`config.mk`:
```
export PLATFORM = ihp-sg13g2
export DESIGN_NAME = mem_port_arbiter
export DESIGN_NICKNAME = d
export VERILOG_FILES = /design/src/rtl/mem_arb_pkg.sv /design/src/rtl/mem_arb_pick.sv /design/src/rtl/mem_port_arbiter.sv
export SDC_FILE = /design/constraint.sdc
export NUM_CORES = 1
export LEC_CHECK = 0
export BUFFER_PORTS_ARGS = -buffer_cell sg13g2_buf_2
export CORE_MARGIN = 35
export CORE_UTILIZATION = 45
export CTS_BUF_LIST = sg13g2_buf_4
export DETAILED_ROUTE_END_ITERATION = 10
export PLACE_DENSITY = 0.82
export SLEW_MARGIN = 20
export SYNTH_ARGS = -nofsm -noshare
export SYNTH_HDL_FRONTEND = slang
export SYNTH_HIERARCHICAL = 1
export SYNTH_SLANG_ARGS = --single-unit
```
`constraint.sdc`:
```
create_clock -name clk -period 1.5 [get_ports clk]
set_input_delay 0.3 -clock clk [delete_from_list [all_inputs] [get_ports clk]]
set_output_delay 0.3 -clock clk [all_outputs]
set_load 0.02 [all_outputs]
```
`src/rtl/mem_arb_pkg.sv`:
```
// Purpose : shared types and constants for the memory port arbiter.
// Latency : n/a (package only).
// Backpressure : n/a (package only).
//
// Contents: FSM state encoding, memory size codes (these match the data
// memory's dsize encoding), and the latency/starvation counter width.
package mem_arb_pkg;

  typedef enum logic [1:0] {
    ST_IDLE   = 2'd0,
    ST_WAIT_I = 2'd1,
    ST_WAIT_D = 2'd2
  } arb_state_t;

  localparam logic [1:0] MEM_SIZE_BYTE = 2'd0;
  localparam logic [1:0] MEM_SIZE_HALF = 2'd1;
  localparam logic [1:0] MEM_SIZE_WORD = 2'd2;

  // Wide enough for MEM_LAT-1 with MEM_LAT up to 15, and for the
  // starvation count.
  localparam int CNT_W = 4;
  typedef logic [CNT_W-1:0] cnt_t;

endpackage

```
`src/rtl/mem_arb_pick.sv`:
```
// Purpose : picks the winner of an IDLE-cycle arbitration between fetch and data.
// Latency : combinational pick; the optional starvation count updates on clk.
// Backpressure : no pick unless arb_en (FSM idle and not in reset).
//
// Optional feature macro: ARB_STARVE_GUARD_EN (adds the starvation counter
// and the clk/reset ports it needs).
// Ports:
//   clk, reset     clock and synchronous active-low reset (guard build only)
//   arb_en         arbitration allowed this cycle
//   i_req, d_req   pending fetch / data requests
//   pick_i, pick_d one-hot winner (both 0 when nothing is granted)
module mem_arb_pick
  import mem_arb_pkg::*;
#(
  parameter int unsigned STARVE_MAX = 4
) (
`ifdef ARB_STARVE_GUARD_EN
  input  logic clk,
  input  logic reset,
`endif
  input  logic arb_en,
  input  logic i_req,
  input  logic d_req,
  output logic pick_i,
  output logic pick_d
);

  logic starve;

`ifdef ARB_STARVE_GUARD_EN
  localparam cnt_t STARVE_LIM = CNT_W'(STARVE_MAX);

  cnt_t starve_cnt;

  // Fetch is forced through once data has won STARVE_MAX times in a row
  // while fetch was waiting.
  assign starve = i_req && (starve_cnt == STARVE_LIM);

  always_ff @(posedge clk) begin
    if (!reset) begin
      starve_cnt <= '0;
    end else if (arb_en) begin
      if (pick_i || !i_req) begin
        starve_cnt <= '0;
      end else if (pick_d) begin
        starve_cnt <= starve_cnt + cnt_t'(1);
      end
    end
  end
`else
  assign starve = 1'b0;
`endif

  always_comb begin
    pick_i = 1'b0;
    pick_d = 1'b0;
    if (arb_en) begin
      pick_d = d_req && !starve;
      pick_i = i_req && (!d_req || starve);
    end
  end

endmodule

```
`src/rtl/mem_port_arbiter.sv`:
```
// Purpose : shares one single-ported data memory between fetch and load/store.
// Latency : gnt combinational in the issue cycle T; rvalid at T+MEM_LAT.
// Backpressure : one transaction at a time; requests stay pending (no gnt) while busy.
//
// Optional feature macro: ARB_STARVE_GUARD_EN (forces a fetch grant after
// STARVE_MAX consecutive data grants that overtook a pending fetch).
// Ports:
//   clk, reset                     clock, synchronous active-low reset
//   i_req/i_addr -> i_gnt          fetch request and accept pulse
//   i_rvalid/i_rdata               fetched word return
//   d_req/d_we/d_size/d_sign/d_addr/d_wdata -> d_gnt   data request and accept
//   d_rvalid/d_rdata               load data or store completion (rdata 0)
//   m_addr/m_wdata/m_we/m_size/m_sign, m_rdata         memory side
//   busy                           transaction outstanding
module mem_port_arbiter
  import mem_arb_pkg::*;
#(
  parameter int unsigned MEM_LAT    = 2,
  parameter int unsigned STARVE_MAX = 4
) (
  input  logic        clk,
  input  logic        reset,
  input  logic        i_req,
  input  logic [31:0] i_addr,
  output logic        i_gnt,
  output logic        i_rvalid,
  output logic [31:0] i_rdata,
  input  logic        d_req,
  input  logic        d_we,
  input  logic [1:0]  d_size,
  input  logic        d_sign,
  input  logic [31:0] d_addr,
  input  logic [31:0] d_wdata,
  output logic        d_gnt,
  output logic        d_rvalid,
  output logic [31:0] d_rdata,
  output logic [31:0] m_addr,
  output logic [31:0] m_wdata,
  output logic        m_we,
  output logic [1:0]  m_size,
  output logic        m_sign,
  input  logic [31:0] m_rdata,
  output logic        busy
);

  localparam cnt_t LAT_INIT = CNT_W'(MEM_LAT - 1);

  arb_state_t  state, state_nxt;
  cnt_t        lat_cnt, lat_cnt_nxt;

  logic [31:0] hold_addr;
  logic [31:0] hold_wdata;
  logic [1:0]  hold_size;
  logic        hold_sign;
  logic        hold_we;

  logic        arb_en;
  logic        pick_i;
  logic        pick_d;
  logic        waiting;
  logic        done;

  // Gating with reset keeps every output at 0 while reset is held, even
  // though gnt and m_* are combinational from the request inputs.
  assign arb_en  = reset && (state == ST_IDLE);
  assign waiting = reset && (state != ST_IDLE);
  assign done    = waiting && (lat_cnt == '0);

  mem_arb_pick #(
    .STARVE_MAX (STARVE_MAX)
  ) u_pick (
`ifdef ARB_STARVE_GUARD_EN
    .clk    (clk),
    .reset  (reset),
`endif
    .arb_en (arb_en),
    .i_req  (i_req),
    .d_req  (d_req),
    .pick_i (pick_i),
    .pick_d (pick_d)
  );

  // Next state and latency counter.
  always_comb begin
    state_nxt   = state;
    lat_cnt_nxt = lat_cnt;
    case (state)
      ST_IDLE: begin
        if (pick_d) begin
          state_nxt   = ST_WAIT_D;
          lat_cnt_nxt = LAT_INIT;
        end else if (pick_i) begin
          state_nxt   = ST_WAIT_I;
          lat_cnt_nxt = LAT_INIT;
        end
      end
      ST_WAIT_I, ST_WAIT_D: begin
        if (lat_cnt == '0) begin
          state_nxt = ST_IDLE;
        end else begin
          lat_cnt_nxt = lat_cnt - cnt_t'(1);
        end
      end
      default: begin
        state_nxt = ST_IDLE;
      end
    endcase
  end

  always_ff @(posedge clk) begin
    if (!reset) begin
      state   <= ST_IDLE;
      lat_cnt <= '0;
    end else begin
      state   <= state_nxt;
      lat_cnt <= lat_cnt_nxt;
    end
  end

  // Hold registers replay the issued request on m_* for the wait cycles.
  // A fetch is captured as a plain word read.
  always_ff @(posedge clk) begin
    if (!reset) begin
      hold_addr  <= '0;
      hold_wdata <= '0;
      hold_size  <= '0;
      hold_sign  <= 1'b0;
      hold_we    <= 1'b0;
    end else if (pick_d) begin
      hold_addr  <= d_addr;
      hold_wdata <= d_wdata;
      hold_size  <= d_size;
      hold_sign  <= d_sign;
      hold_we    <= d_we;
    end else if (pick_i) begin
      hold_addr  <= i_addr;
      hold_wdata <= '0;
      hold_size  <= MEM_SIZE_WORD;
      hold_sign  <= 1'b0;
      hold_we    <= 1'b0;
    end
  end

  // Memory-side drive: live winner in the issue cycle, hold registers while
  // waiting, zero otherwise. m_we only ever pulses in the issue cycle.
  always_comb begin
    m_addr  = '0;
    m_wdata = '0;
    m_we    = 1'b0;
    m_size  = '0;
    m_sign  = 1'b0;
    if (pick_d) begin
      m_addr  = d_addr;
      m_wdata = d_wdata;
      m_we    = d_we;
      m_size  = d_size;
      m_sign  = d_sign;
    end else if (pick_i) begin
      m_addr  = i_addr;
      m_size  = MEM_SIZE_WORD;
    end else if (waiting) begin
      m_addr  = hold_addr;
      m_wdata = hold_wdata;
      m_size  = hold_size;
      m_sign  = hold_sign;
    end
  end

  // Requester-side returns; rdata passes m_rdata through only in the
  // completion cycle of the owner, and a store returns 0.
  always_comb begin
    i_gnt    = pick_i;
    d_gnt    = pick_d;
    i_rvalid = done && (state == ST_WAIT_I);
    d_rvalid = done && (state == ST_WAIT_D);
    i_rdata  = '0;
    d_rdata  = '0;
    busy     = waiting;
    if (i_rvalid) begin
      i_rdata = m_rdata;
    end
    if (d_rvalid && !hold_we) begin
      d_rdata = m_rdata;
    end
  end

endmodule

```
==> metrics.md, run 1 <==
| Metric | Value |
|---|---|
| I/O pins | 273 |
| Slew Limit Headroom | 87.7% |
| Non-Filler Instances | 1154 |
| Most frequent cell after synthesis | and2_1 |
| CP startpoint kind | flop |
| Gr ovfl total | 0 |
| Fraction of layout cells with a size suffix above 1 | 41.6% |
| Longest Clk Path Bufs | 2 |
| Top Layer Used | Metal5 |
| Largest net degree at the start of global routing | 17 |
| Max-slew violations | 0 |
| Max-fanout violation count | 1 |
| All-layer global routing usage | 9.59% |
| Launch point of the worst path | state[0]$_SDFFE_PN0P_ |
| Yosys reg bits | 74 |
| Register area share after synthesis | roughly two fifths |
| Global-route wire length before repair | 47500 um |
| Fin. Hold Viols | 0 |
| Final HPWL DP | 25000 um |
| Clock power share | 18.3% |
| WL Metal4 | 2170 um |
| Vias post-DR | 6640 |
| Routed WL | 37200 um |
| Syn Area/Cell | 13.8 um2 |
| Tmin final | approximately 1.9 ns |
| Ys flop type | dfrbpq_1 |
| Die X | 211 um |
| Final setup TNS | -23.35 ns |
| Worst hold start | d_addr[18] |
| Metal3 wire length | between 15000 and 20000 um |
| Core area | between 15000 and 20000 um2 |
| Yosys warning count | 4 |
| Area Overhead vs Synth | 82.3% |
| CTS Buf Count | 17 |
| Initial drt markers | 646 |
| Leak Pwr | slightly below 400 nW |
| Cells after synthesis | 647 |
| Number of global-route vias before repair | between 6000 and 7000 |
| CP arrival | roughly 2 ns |
| Worst-path clk slew | 0.05 ns |
| Internal | slightly below 4 mW |
| Residual DRC | 0 |
| P_sw | 1.11 mW |
| Critical Path End Type | flop |
| # diodes | 0 |
| Area contributors post-synth | dfrbpq_1, and2_1, o21ai_1 |
| Metal2 WL | 19800 um |
| Starting density of the core | 46.7% |
| Gp weighted congestion | 0.642 |
| Number of port buffers | 272 |
| Inst Count DP | roughly 1100 |
| WP data required | 1.65 ns |
| Worst-skew pair later-pin latency | 0.28 ns |
| WL per Instance | ~32 um |
| Vias/cell | 5.75 |
| Type of the worst min-delay path | input pin to flop |
| Worst r2r src | state[0]$_SDFFE_PN0P_ |
| Design area | 16200 um2 |
| CTS H-Tree Depth | 4 |
| Top post-synthesis cells by count | and2_1, o21ai_1, dfrbpq_1, inv_1, nand2b_1 |
| PwrDens | ~300 nW/um2 |
| Tapcell Cnt | 0 |
| # rows | 36 |
| Failing checks | max-fanout violations, negative setup slack |
| Root Buffer | buf_4 |
| Final setup violating endpoints | between 100 and 150 |
| # hold bufs at CTS | 0 |
| Unrepaired setup endpoints after global routing | yes |
| # clock sinks | 74 |
| VDD IR max | 0.00640 V |
| Fmax achieved | 0.537 GHz |
| Combinational share of power | 24.4% |
| Share of the synthesized area in the top cell type | roughly two fifths |
| Worst hold margin | 0.214 ns |
| Critical path peak fanout | 4 |
| Final nets | about 1300 |
| Die H | 211 um |
| Antenna viol nets, final | 0 |
| Max Cap Viol | 0 |
| Slew @ Worst Pin | 0.307 ns |
| Post-synth top area cell | dfrbpq_1 |
| Setup CP Type | flop to flop |
| Pre-Repair DR Iteration Count | 5 |
| Synth unique cells | 31 |
| Sw Ratio | between 20 and 25% |
| Max Clock Skew | 0.00571 ns |
| Placed cell area | 12700 um2 |
| Min setup slack post-route | -0.361 ns |
| Post-Syn Area | 8900 um2 |
| CTS tree | built |
| Status | finished with violations |
| FILL cells | approximately 620 |
| Die area | ~44000 um2 |
| Final worst-path cycle share | 124% |
| Flop pwr share | a little under three fifths |
| Initial antenna violation count | 0 |
-- worst max-delay path, stage by stage, from the launching register on --
cell,delay [ns]
dfrbpq_2,0.20
buf_2,0.09
buf_8,0.07
nand3b_1,0.13
buf_1,0.12
buf_1,0.08
buf_2,0.08
buf_1,0.07
buf_1,0.07
buf_1,0.07
buf_1,0.08
buf_1,0.08
buf_1,0.06
buf_2,0.07
buf_1,0.08
buf_1,0.08
buf_1,0.07
buf_1,0.07
buf_1,0.07
o21ai_1,0.08
-- area by class of cell --
class | instances | area [um2] | share of cell area [%]
clock buffers | 17 | 247 | 1.52
flip-flops and latches | 74 | 3630 | 22.4
inverters | 70 | 394 | 2.43
clock inverters | 6 | 32.7 | 0.201
tie cells | 74 | 537 | 3.31
repair buffers | 471 | 6710 | 41.3
multi-input cells | 442 | 4670 | 28.8
-- kinds of logic after synthesis --
logic type,Yosys count,synth area share (%)
AOI/OAI and AO/OA,180,21.1
xor gates and xnor gates,1,0.163
other,1,0.0816
DFF,74,40.7
and+or+nand+nor,260,27.3
muxes,1,0.204
buffers and inverters,130,10.4
-- timing repair --
item	4_1_cts	5_1_grt
setup endpoints to repair	133	138
pin swaps	99	76
resized for setup	175	120
setup buffers	49	25
-- cell usage in the layout, fill, tap and decap left out, types with 2 or more instances in the layout --
cell type	netlist	final
and2_2	0	31
a21oi_2	0	29
a22oi_1	32	32
a221oi_1	33	33
buf_4	2	23
tiehi	1	74
or2_1	2	2
buf_2	16	222
nor4_1	2	2
buf_1	38	105
nand3b_1	2	2
nand2b_2	0	10
nand2b_1	68	58
dfrbpq_2	0	4
nand2_1	38	22
and2_1	102	71
buf_16	0	27
buf_8	4	111
o21ai_1	75	75
inv_1	70	75
nand2_2	1	17
dfrbpq_1	74	70
nor2_1	4	2
nor2_2	2	4
a21oi_1	39	10
or3_1	32	32
-- power groups by stage --
stage / clock network (mW) / logic [mW] / registers (mW)
after floorplan: 0 / 0.527 / 2.86
after global placement: 0 / 0.863 / 2.87
after detailed placement: 0 / 0.875 / 2.88
after CTS: 0.925 / 1.07 / 2.84
after global routing: 0.998 / 1.29 / 2.85
final: 0.909 / 1.21 / 2.85
-- registers in the layout, indices dropped and copies added, names as in the netlist --
register,flops
hold_we,1
state,2
hold_size,2
hold_sign,1
lat_cnt,4
hold_addr,32
hold_wdata,32
-- per-layer routing --
metal,GRT usage (%),vias up
Metal1,-,3172
Metal2,24.3,3095
Metal3,14.8,363
Metal4,0.280,10
Metal5,0,-
-- final timing paths --
kind	to	slack [ns]	cells past startpoint
setup / recovery	state[0]$_SDFFE_PN0P_	-0.36	19
hold / removal	hold_addr[18]$_SDFFE_PN0P_	0.21	3
setup reg to reg	state[0]$_SDFFE_PN0P_	-0.36	19
hold reg to reg	hold_size[1]$_SDFFE_PN0P_	0.31	2
-- metrics by stage --
step / setup WS, ns / total power [mW] / utilization [%]
floorplan: -0.000326 / 3.39 / -
global placement: -0.0383 / 3.73 / 66.6
detailed placement: -0.0599 / 3.75 / 66.6
CTS: -0.199 / 4.84 / 80.1
global route: -0.429 / 5.14 / 85.1
finish: -0.361 / 4.97 / 85.1
No activity file was read; power rests on OpenSTA's default activity.
==> run 2, diff against run 1 <==
- ABC_AREA: default -> 1
- CORE_UTILIZATION: 45 -> 42
- PLACE_DENSITY: 0.82 -> 0.81
==> run 2 against run 1 <==
Net effect: the run still ends with max-fanout violations, negative setup slack unresolved; combinational power is 11% lower; clock-buffer cell count stayed put; die area is 5.7% lower; sequential cell count stayed put; area after synthesis is 15% lower; non-clock buffer count is 73 higher; clock power is 0.9% lower; via count is 11% lower; global-route usage hardly changed; highest routed layer unchanged.
==> metrics.md, run 2 <==
| Metric | Value |
|---|---|
| Status | finished with violations |
| WL per Instance | 27.7 um |
| Share of the synthesized area in the top cell type | 47.7% |
| Max-fanout violation count | 1 |
| CTS tree | built |
| Area contributors post-synth | dfrbpq_1, nor2_1, a22oi_1 |
| Fmax achieved | 0.585 GHz |
| Max-slew violations | 0 |
| Register area share after synthesis | ~48% |
| # diodes | 0 |
| Vias/cell | a little over 5 |
| Most frequent cells in the layout | buf_2, buf_1, nor2_1 |
| Tmin final | 1.71 ns |
| Worst-skew pair later-pin latency | 0.29 ns |
| Post-Syn Area | 7600 um2 |
| Area Overhead vs Synth | 83.2% |
| Yosys warning count | 4 |
| Final setup TNS | -15.51 ns |
| Cells after synthesis | 545 |
| Max stage delay on crit path | 0.19 ns |
| Setup Slack @ Placement | -0.126 ns |
| Global-route wire length before repair | ~44000 um |
| Non-Filler Instances | 1142 |
| Final nets | approximately 1300 |
| Top delay family on crit path | simple AND/OR/NAND/NOR gates |
| Syn Area/Cell | 14.0 um2 |
| Launch point of the worst path | state[1]$_SDFFE_PN0P_ |
| Number of global-route vias before repair | 5714 |
| Fraction of layout cells with a size suffix above 1 | 37.8% |
| PwrDens | 345 nW/um2 |
| I/O pins | approximately 270 |
| Gr ovfl total | 0 |
| Worst path bufs/invs | 4 |
| Die H | 205 um |
| Unrepaired setup endpoints after global routing | yes |
| CP startpoint kind | flop |
| CP arrival | 1.41 ns |
| Residual DRC | 0 |
| Min setup slack post-route | -0.210 ns |
| # rows | 34 |
| Inst Count DP | 1023 |
| Max Clock Skew | between 0.008 and 0.009 ns |
| Worst hold start | reset |
| Final setup violating endpoints | 110 |
| Die X | approximately 200 um |
| # clock sinks | 74 |
| Max Cap Viol | 0 |
| Longest Clk Path Bufs | 2 |
| Initial antenna violation count | 0 |
| # hold bufs at CTS | 0 |
| Yosys reg bits | 74 |
| Starting density of the core | 44.0% |
| Failing checks | max-fanout violations, negative setup slack |
| Setup CP Type | flop to output pin |
| Critical Path End Type | output pin |
| Synth unique cells | 22 |
| Crit-path cells | nor3_2 -> nand2_1 -> nor2b_2 -> nand2b_2 -> inv_8 -> buf_16 -> a22oi_1 -> buf_2 -> a21oi_2 -> buf_8 |
| Type of the worst min-delay path | input pin to flop |
| Antenna viol nets, final | 0 |
| Tapcell Cnt | 0 |
| Critical path peak fanout | 8 |
| Final worst-path cycle share | 114% |
| Top flop regs | hold_addr x32, hold_wdata x32, lat_cnt x4 |
| Vias post-DR | 5895 |
| Pre-Repair DR Iteration Count | 4 |
| Slew @ Worst Pin | 0.183 ns |
| Post-synth top area cell | dfrbpq_1 |
| Slowest CP cell | dfrbpq_2 |
| Commonest non-fill, non-tap cell in the layout | buf_2 |
| Root Buffer | buf_4 |
| Placed cell area | 11900 um2 |
| Design area | 13900 um2 |
| R2R setup slack | -0.18 ns |
| Leak Pwr | 344 nW |
| All-layer global routing usage | 9.54% |
| VDD IR max | 0.00816 V |
| Initial drt markers | 424 |
| Core area | 17300 um2 |
| WP data required | 1.20 ns |
| Worst r2r src | state[1]$_SDFFE_PN0P_ |
| Top post-synthesis cells by count | nor2_1, nand2_1, a21oi_1, dfrbpq_1, a22oi_1 |
| Fin. Hold Viols | 0 |
| Most frequent cell after synthesis | nor2_1 |
| Number of port buffers | about 270 |
| CTS H-Tree Depth | 4 |
| Gp weighted congestion | 0.616 |
| CTS Buf Count | 17 |
| Largest net degree at the start of global routing | 17 |
| Die area | roughly 42000 um2 |
| Total Power | slightly below 5 mW |
| Slew Limit Headroom | 92.7% |
| Ys flop type | dfrbpq_1 |
| Worst-path clk slew | 0.04 ns |
| Final HPWL DP | 24300 um |
| Routed WL | about 32000 um |
[run 2: cell types whose count changed in the layout (fill, tap and decap cells not counted), sizes merged, moves of 22 or more]
| cell | change |
|---|---|
| nand2 | +48 |
| and2 | -102 |
| or3 | -32 |
| o21ai | -40 |
| inv | -22 |
| buf | +73 |
| nor2 | +99 |
| a21oi | +36 |
| a221oi | -33 |
| nand2b | -65 |
| a22oi | +33 |
[run 2: what timing repair did]
action / in CTS / in global routing
pin swaps: 28 / 31
resized for setup: 76 / 60
setup buffers: 113 / 26
setup endpoints to repair: 129 / 145
[run 2: cell families after synthesis]
| family | count (synthesis) | synth area share [%] |
|---|---|---|
| buffers and inverters | 91 | 9.50 |
| xor gates and xnor gates | 1 | 0.191 |
| AOI/OAI and AO/OA | 175 | 22.4 |
| and+or+nand+nor | 203 | 20.1 |
| other | 1 | 0.0955 |
| DFF | 74 | 47.7 |
[run 2: layout make-up]
type                       count  area (um2)
timing repair buffer         544        5720
tie                           74         537
sequential                    74        3630
clock inverter                 6        32.7
clock buffer                  17         247
inverter                      48         288
multi-input combinational    379        3470
fill                         683        3340
[run 2: worst paths after layout]
kind / end / cells past startpoint
worst max-delay path: m_wdata[29] / 10
worst min-delay path: lat_cnt[3]$_SDFFE_PN0P_ / 4
worst max register to register: hold_wdata[26]$_SDFFE_PN0P_ / 17
worst min register to register: lat_cnt[3]$_SDFFE_PN0P_ / 2
[run 2: worst reg2reg max path, stage delays in order (launching register included)]
cell and delay [ns]:
dfrbpq_2 0.19, nor3_2 0.13, nand2_1 0.09, nor2b_2 0.08
nand2b_2 0.14, inv_8 0.06, buf_4 0.10, a22oi_1 0.13
buf_1 0.10, buf_1 0.06, buf_1 0.06, buf_1 0.06
buf_1 0.06, buf_1 0.06, buf_1 0.06, buf_1 0.06
buf_1 0.06, nor2_1 0.03
[run 2: routing by layer]
layer   wire length [um]  global-route usage (%)
Metal2             16900                    24.2
Metal3             13700                    14.9
Metal4              1020                       0
Metal5                 4                       0
[run 2: through the flow]
step                      hold slack [ns]  util, %
after CTS                           0.233     78.9
after global placement              0.263     68.9
final                               0.283     80.7
after global routing                0.263     80.7
after detailed placement            0.279     68.9
after floorplan                     0.248        -
[run 2: power by group]
group          total (mW)  switching, mW  internal [mW]
registers            2.82         0.0261           2.80
clock network       0.901          0.476          0.425
logic                1.08          0.539          0.541
total                4.80           1.04           3.76
==> run 3, diff against run 2 <==
- CORE_ASPECT_RATIO: default -> 1.25
==> run 3 against run 2 <==
Net effect: the flow still finishes with violations (max-fanout violations, negative setup slack); global-route usage rose by 0.38 points; sequential cell count unchanged; critical path type unchanged; critical path depth is 1 higher; first-iteration DRC count grew 43%; combinational power up 10%.
==> metrics.md, run 3 (synthesized netlist as in run 2, its figures left out) <==
| Metric | Value |
|---|---|
| Status | finished with violations |
| Failing checks | max-fanout violations, negative setup slack |
| Root Buffer | buf_4 |
| # clock sinks | 74 |
| Max Clock Skew | 0.00866 ns |
| All-layer global routing usage | 9.93% |
| Final worst-path cycle share | 127% |
| Routed WL | around 38000 um |
| Critical Path End Type | output pin |
| Leak Pwr | 353 nW |
| Final setup TNS | -31.58 ns |
| Antenna viol nets, final | 0 |
| FILL cells | ~600 |
| PwrDens | ~330 nW/um2 |
| Die X | roughly 190 um |
| Type of the worst min-delay path | input pin to flop |
| Commonest non-fill, non-tap cell in the layout | buf_2 |
| WL Metal4 | 3700 um |
| CTS H-Tree Depth | 4 |
| Flop pwr share | 57.5% |
| WP data required | 1.20 ns |
| Most frequent cells in the layout | buf_2, buf_1, buf_8 |
| Combinational share of power | 24.3% |
| Clock power share | 18.2% |
| Largest net degree at the start of global routing | 17 |
| Starting density of the core | 43.0% |
| Fraction of layout cells with a size suffix above 1 | 43.8% |
| Initial drt markers | 607 |
| CP startpoint kind | flop |
| Metal2 WL | 19500 um |
| Critical path peak fanout | 6 |
| Tmin final | 1.91 ns |
| Die H | 220 um |
| Initial antenna violation count | 0 |
| Sw Ratio | 22.4% |
| # rows | 39 |
| VDD IR max | ~0.0066 V |
| Worst hold margin | ~0.29 ns |
| Max-slew violations | 0 |
| Final setup violating endpoints | ~140 |
| Min setup slack post-route | -0.410 ns |
| Longest Clk Path Bufs | 2 |
| Number of global-route vias before repair | about 5700 |
| Vias post-DR | 6515 |
| Area Overhead vs Synth | 95.8% |
| Top flop regs | hold_addr x32, hold_wdata x32, lat_cnt x4 |
| Vias/cell | 5.74 |
| # hold bufs at CTS | 0 |
| Design area | approximately 15000 um2 |
| Setup Slack @ Placement | -0.192 ns |
| Die area | about 42000 um2 |
| Worst-skew pair later-pin latency | 0.29 ns |
| Setup CP Type | flop to output pin |
| Slew Limit Headroom | 91.1% |
| WL per Instance | 33.7 um |
| Final HPWL DP | 24700 um |
| Metal3 wire length | 15000 um |
| CP arrival | ~1.6 ns |
| Worst-path clk slew | 0.05 ns |
| Core area | 17700 um2 |
| Gp weighted congestion | 0.619 |
| CTS tree | built |
| # diodes | 0 |
| Unrepaired setup endpoints after global routing | yes |
| P_sw | 1.10 mW |
| Fmax achieved | 0.524 GHz |
| R2R setup slack | -0.22 ns |
| I/O pins | 273 |
| Residual DRC | 0 |
| Pre-Repair DR Iteration Count | 5 |
| Number of port buffers | 272 |
| Gr ovfl total | 0 |
| Final nets | about 1300 |
| Max-fanout violation count | 1 |
| CTS Buf Count | 17 |
| Placed cell area | approximately 12000 um2 |
| Fin. Hold Viols | 0 |
| Internal | 3.81 mW |
| Global-route wire length before repair | around 46000 um |
| Slew @ Worst Pin | 0.223 ns |
| Tapcell Cnt | 0 |
| Max Cap Viol | 0 |
## run 3: changes by cell type in the layout (fill, tap and decap cells not counted), moves of 6 or more
cell and change:
buf_16 +6, nor2_2 +37, buf_1 -18, nand2_2 +14, nor2_1 -37, nand2_1 -14, buf_8 +40, buf_2 -31
## run 3: final cells by class
class | count | area, um2 | share of cell area [%]
Clock buffer | 17 | 247 | 1.66
Clock inverter | 6 | 32.7 | 0.219
Timing Repair Buffer | 538 | 6480 | 43.6
Inverter | 48 | 288 | 1.94
Sequential cell | 74 | 3630 | 24.4
Multi-Input combinational cell | 379 | 3660 | 24.6
Tie cell | 74 | 537 | 3.61
## run 3: power groups by stage
| stage | sequential [mW] | clock (mW) | combinational, mW |
|---|---|---|---|
| floorplan | 2.84 | 0 | 0.387 |
| global placement | 2.85 | 0 | 0.812 |
| global route | 2.83 | 0.996 | 1.26 |
| detailed placement | 2.85 | 0 | 0.829 |
| CTS | 2.82 | 0.909 | 1.00 |
| finish | 2.83 | 0.896 | 1.19 |
## run 3: timing repair
action,in CTS,in global routing
cloned,0,0
setup endpoints to repair,128,141
pin swaps,23,36
resized for setup,114,142
setup buffers,103,28
## run 3: worst max-delay path, cell delays in order, from the launching register on
cell	delay (ns)
dfrbpq_2	0.20
buf_1	0.09
buf_8	0.08
nor2b_2	0.11
nand2_2	0.07
buf_1	0.08
nor2_2	0.10
nand2b_2	0.12
buf_4	0.11
buf_8	0.08
nor2_1	0.12
buf_2	0.16
## run 3: worst paths after layout
path,from,endpoint,cells past startpoint
worst min-delay path,d_we,hold_we$_SDFFE_PN0P_,4
worst max register to register,state[1]$_SDFFE_PN0P_,hold_wdata[24]$_SDFFE_PN0P_,18
worst min register to register,lat_cnt[3]$_SDFFE_PN0P_,lat_cnt[3]$_SDFFE_PN0P_,2
worst max-delay path,state[1]$_SDFFE_PN0P_,d_rdata[27],11
## run 3: stage by stage
stage / power [mW] / instances / utilization, %
floorplan: 3.23 / 618 / -
global placement: 3.66 / 1020 / 67.1
finish: 4.92 / 1136 / 84.1
detailed placement: 3.68 / 1022 / 67.2
CTS: 4.73 / 1148 / 78.4
global route: 5.09 / 1136 / 84.1
## run 3: routing by layer
layer	GRT usage, %	vias up	part of all wire (%)
Metal1	-	2987	-
Metal2	25.7	3054	51
Metal3	14.9	470	39
Metal4	0.270	4	9.7
Metal5	0	-	0.016
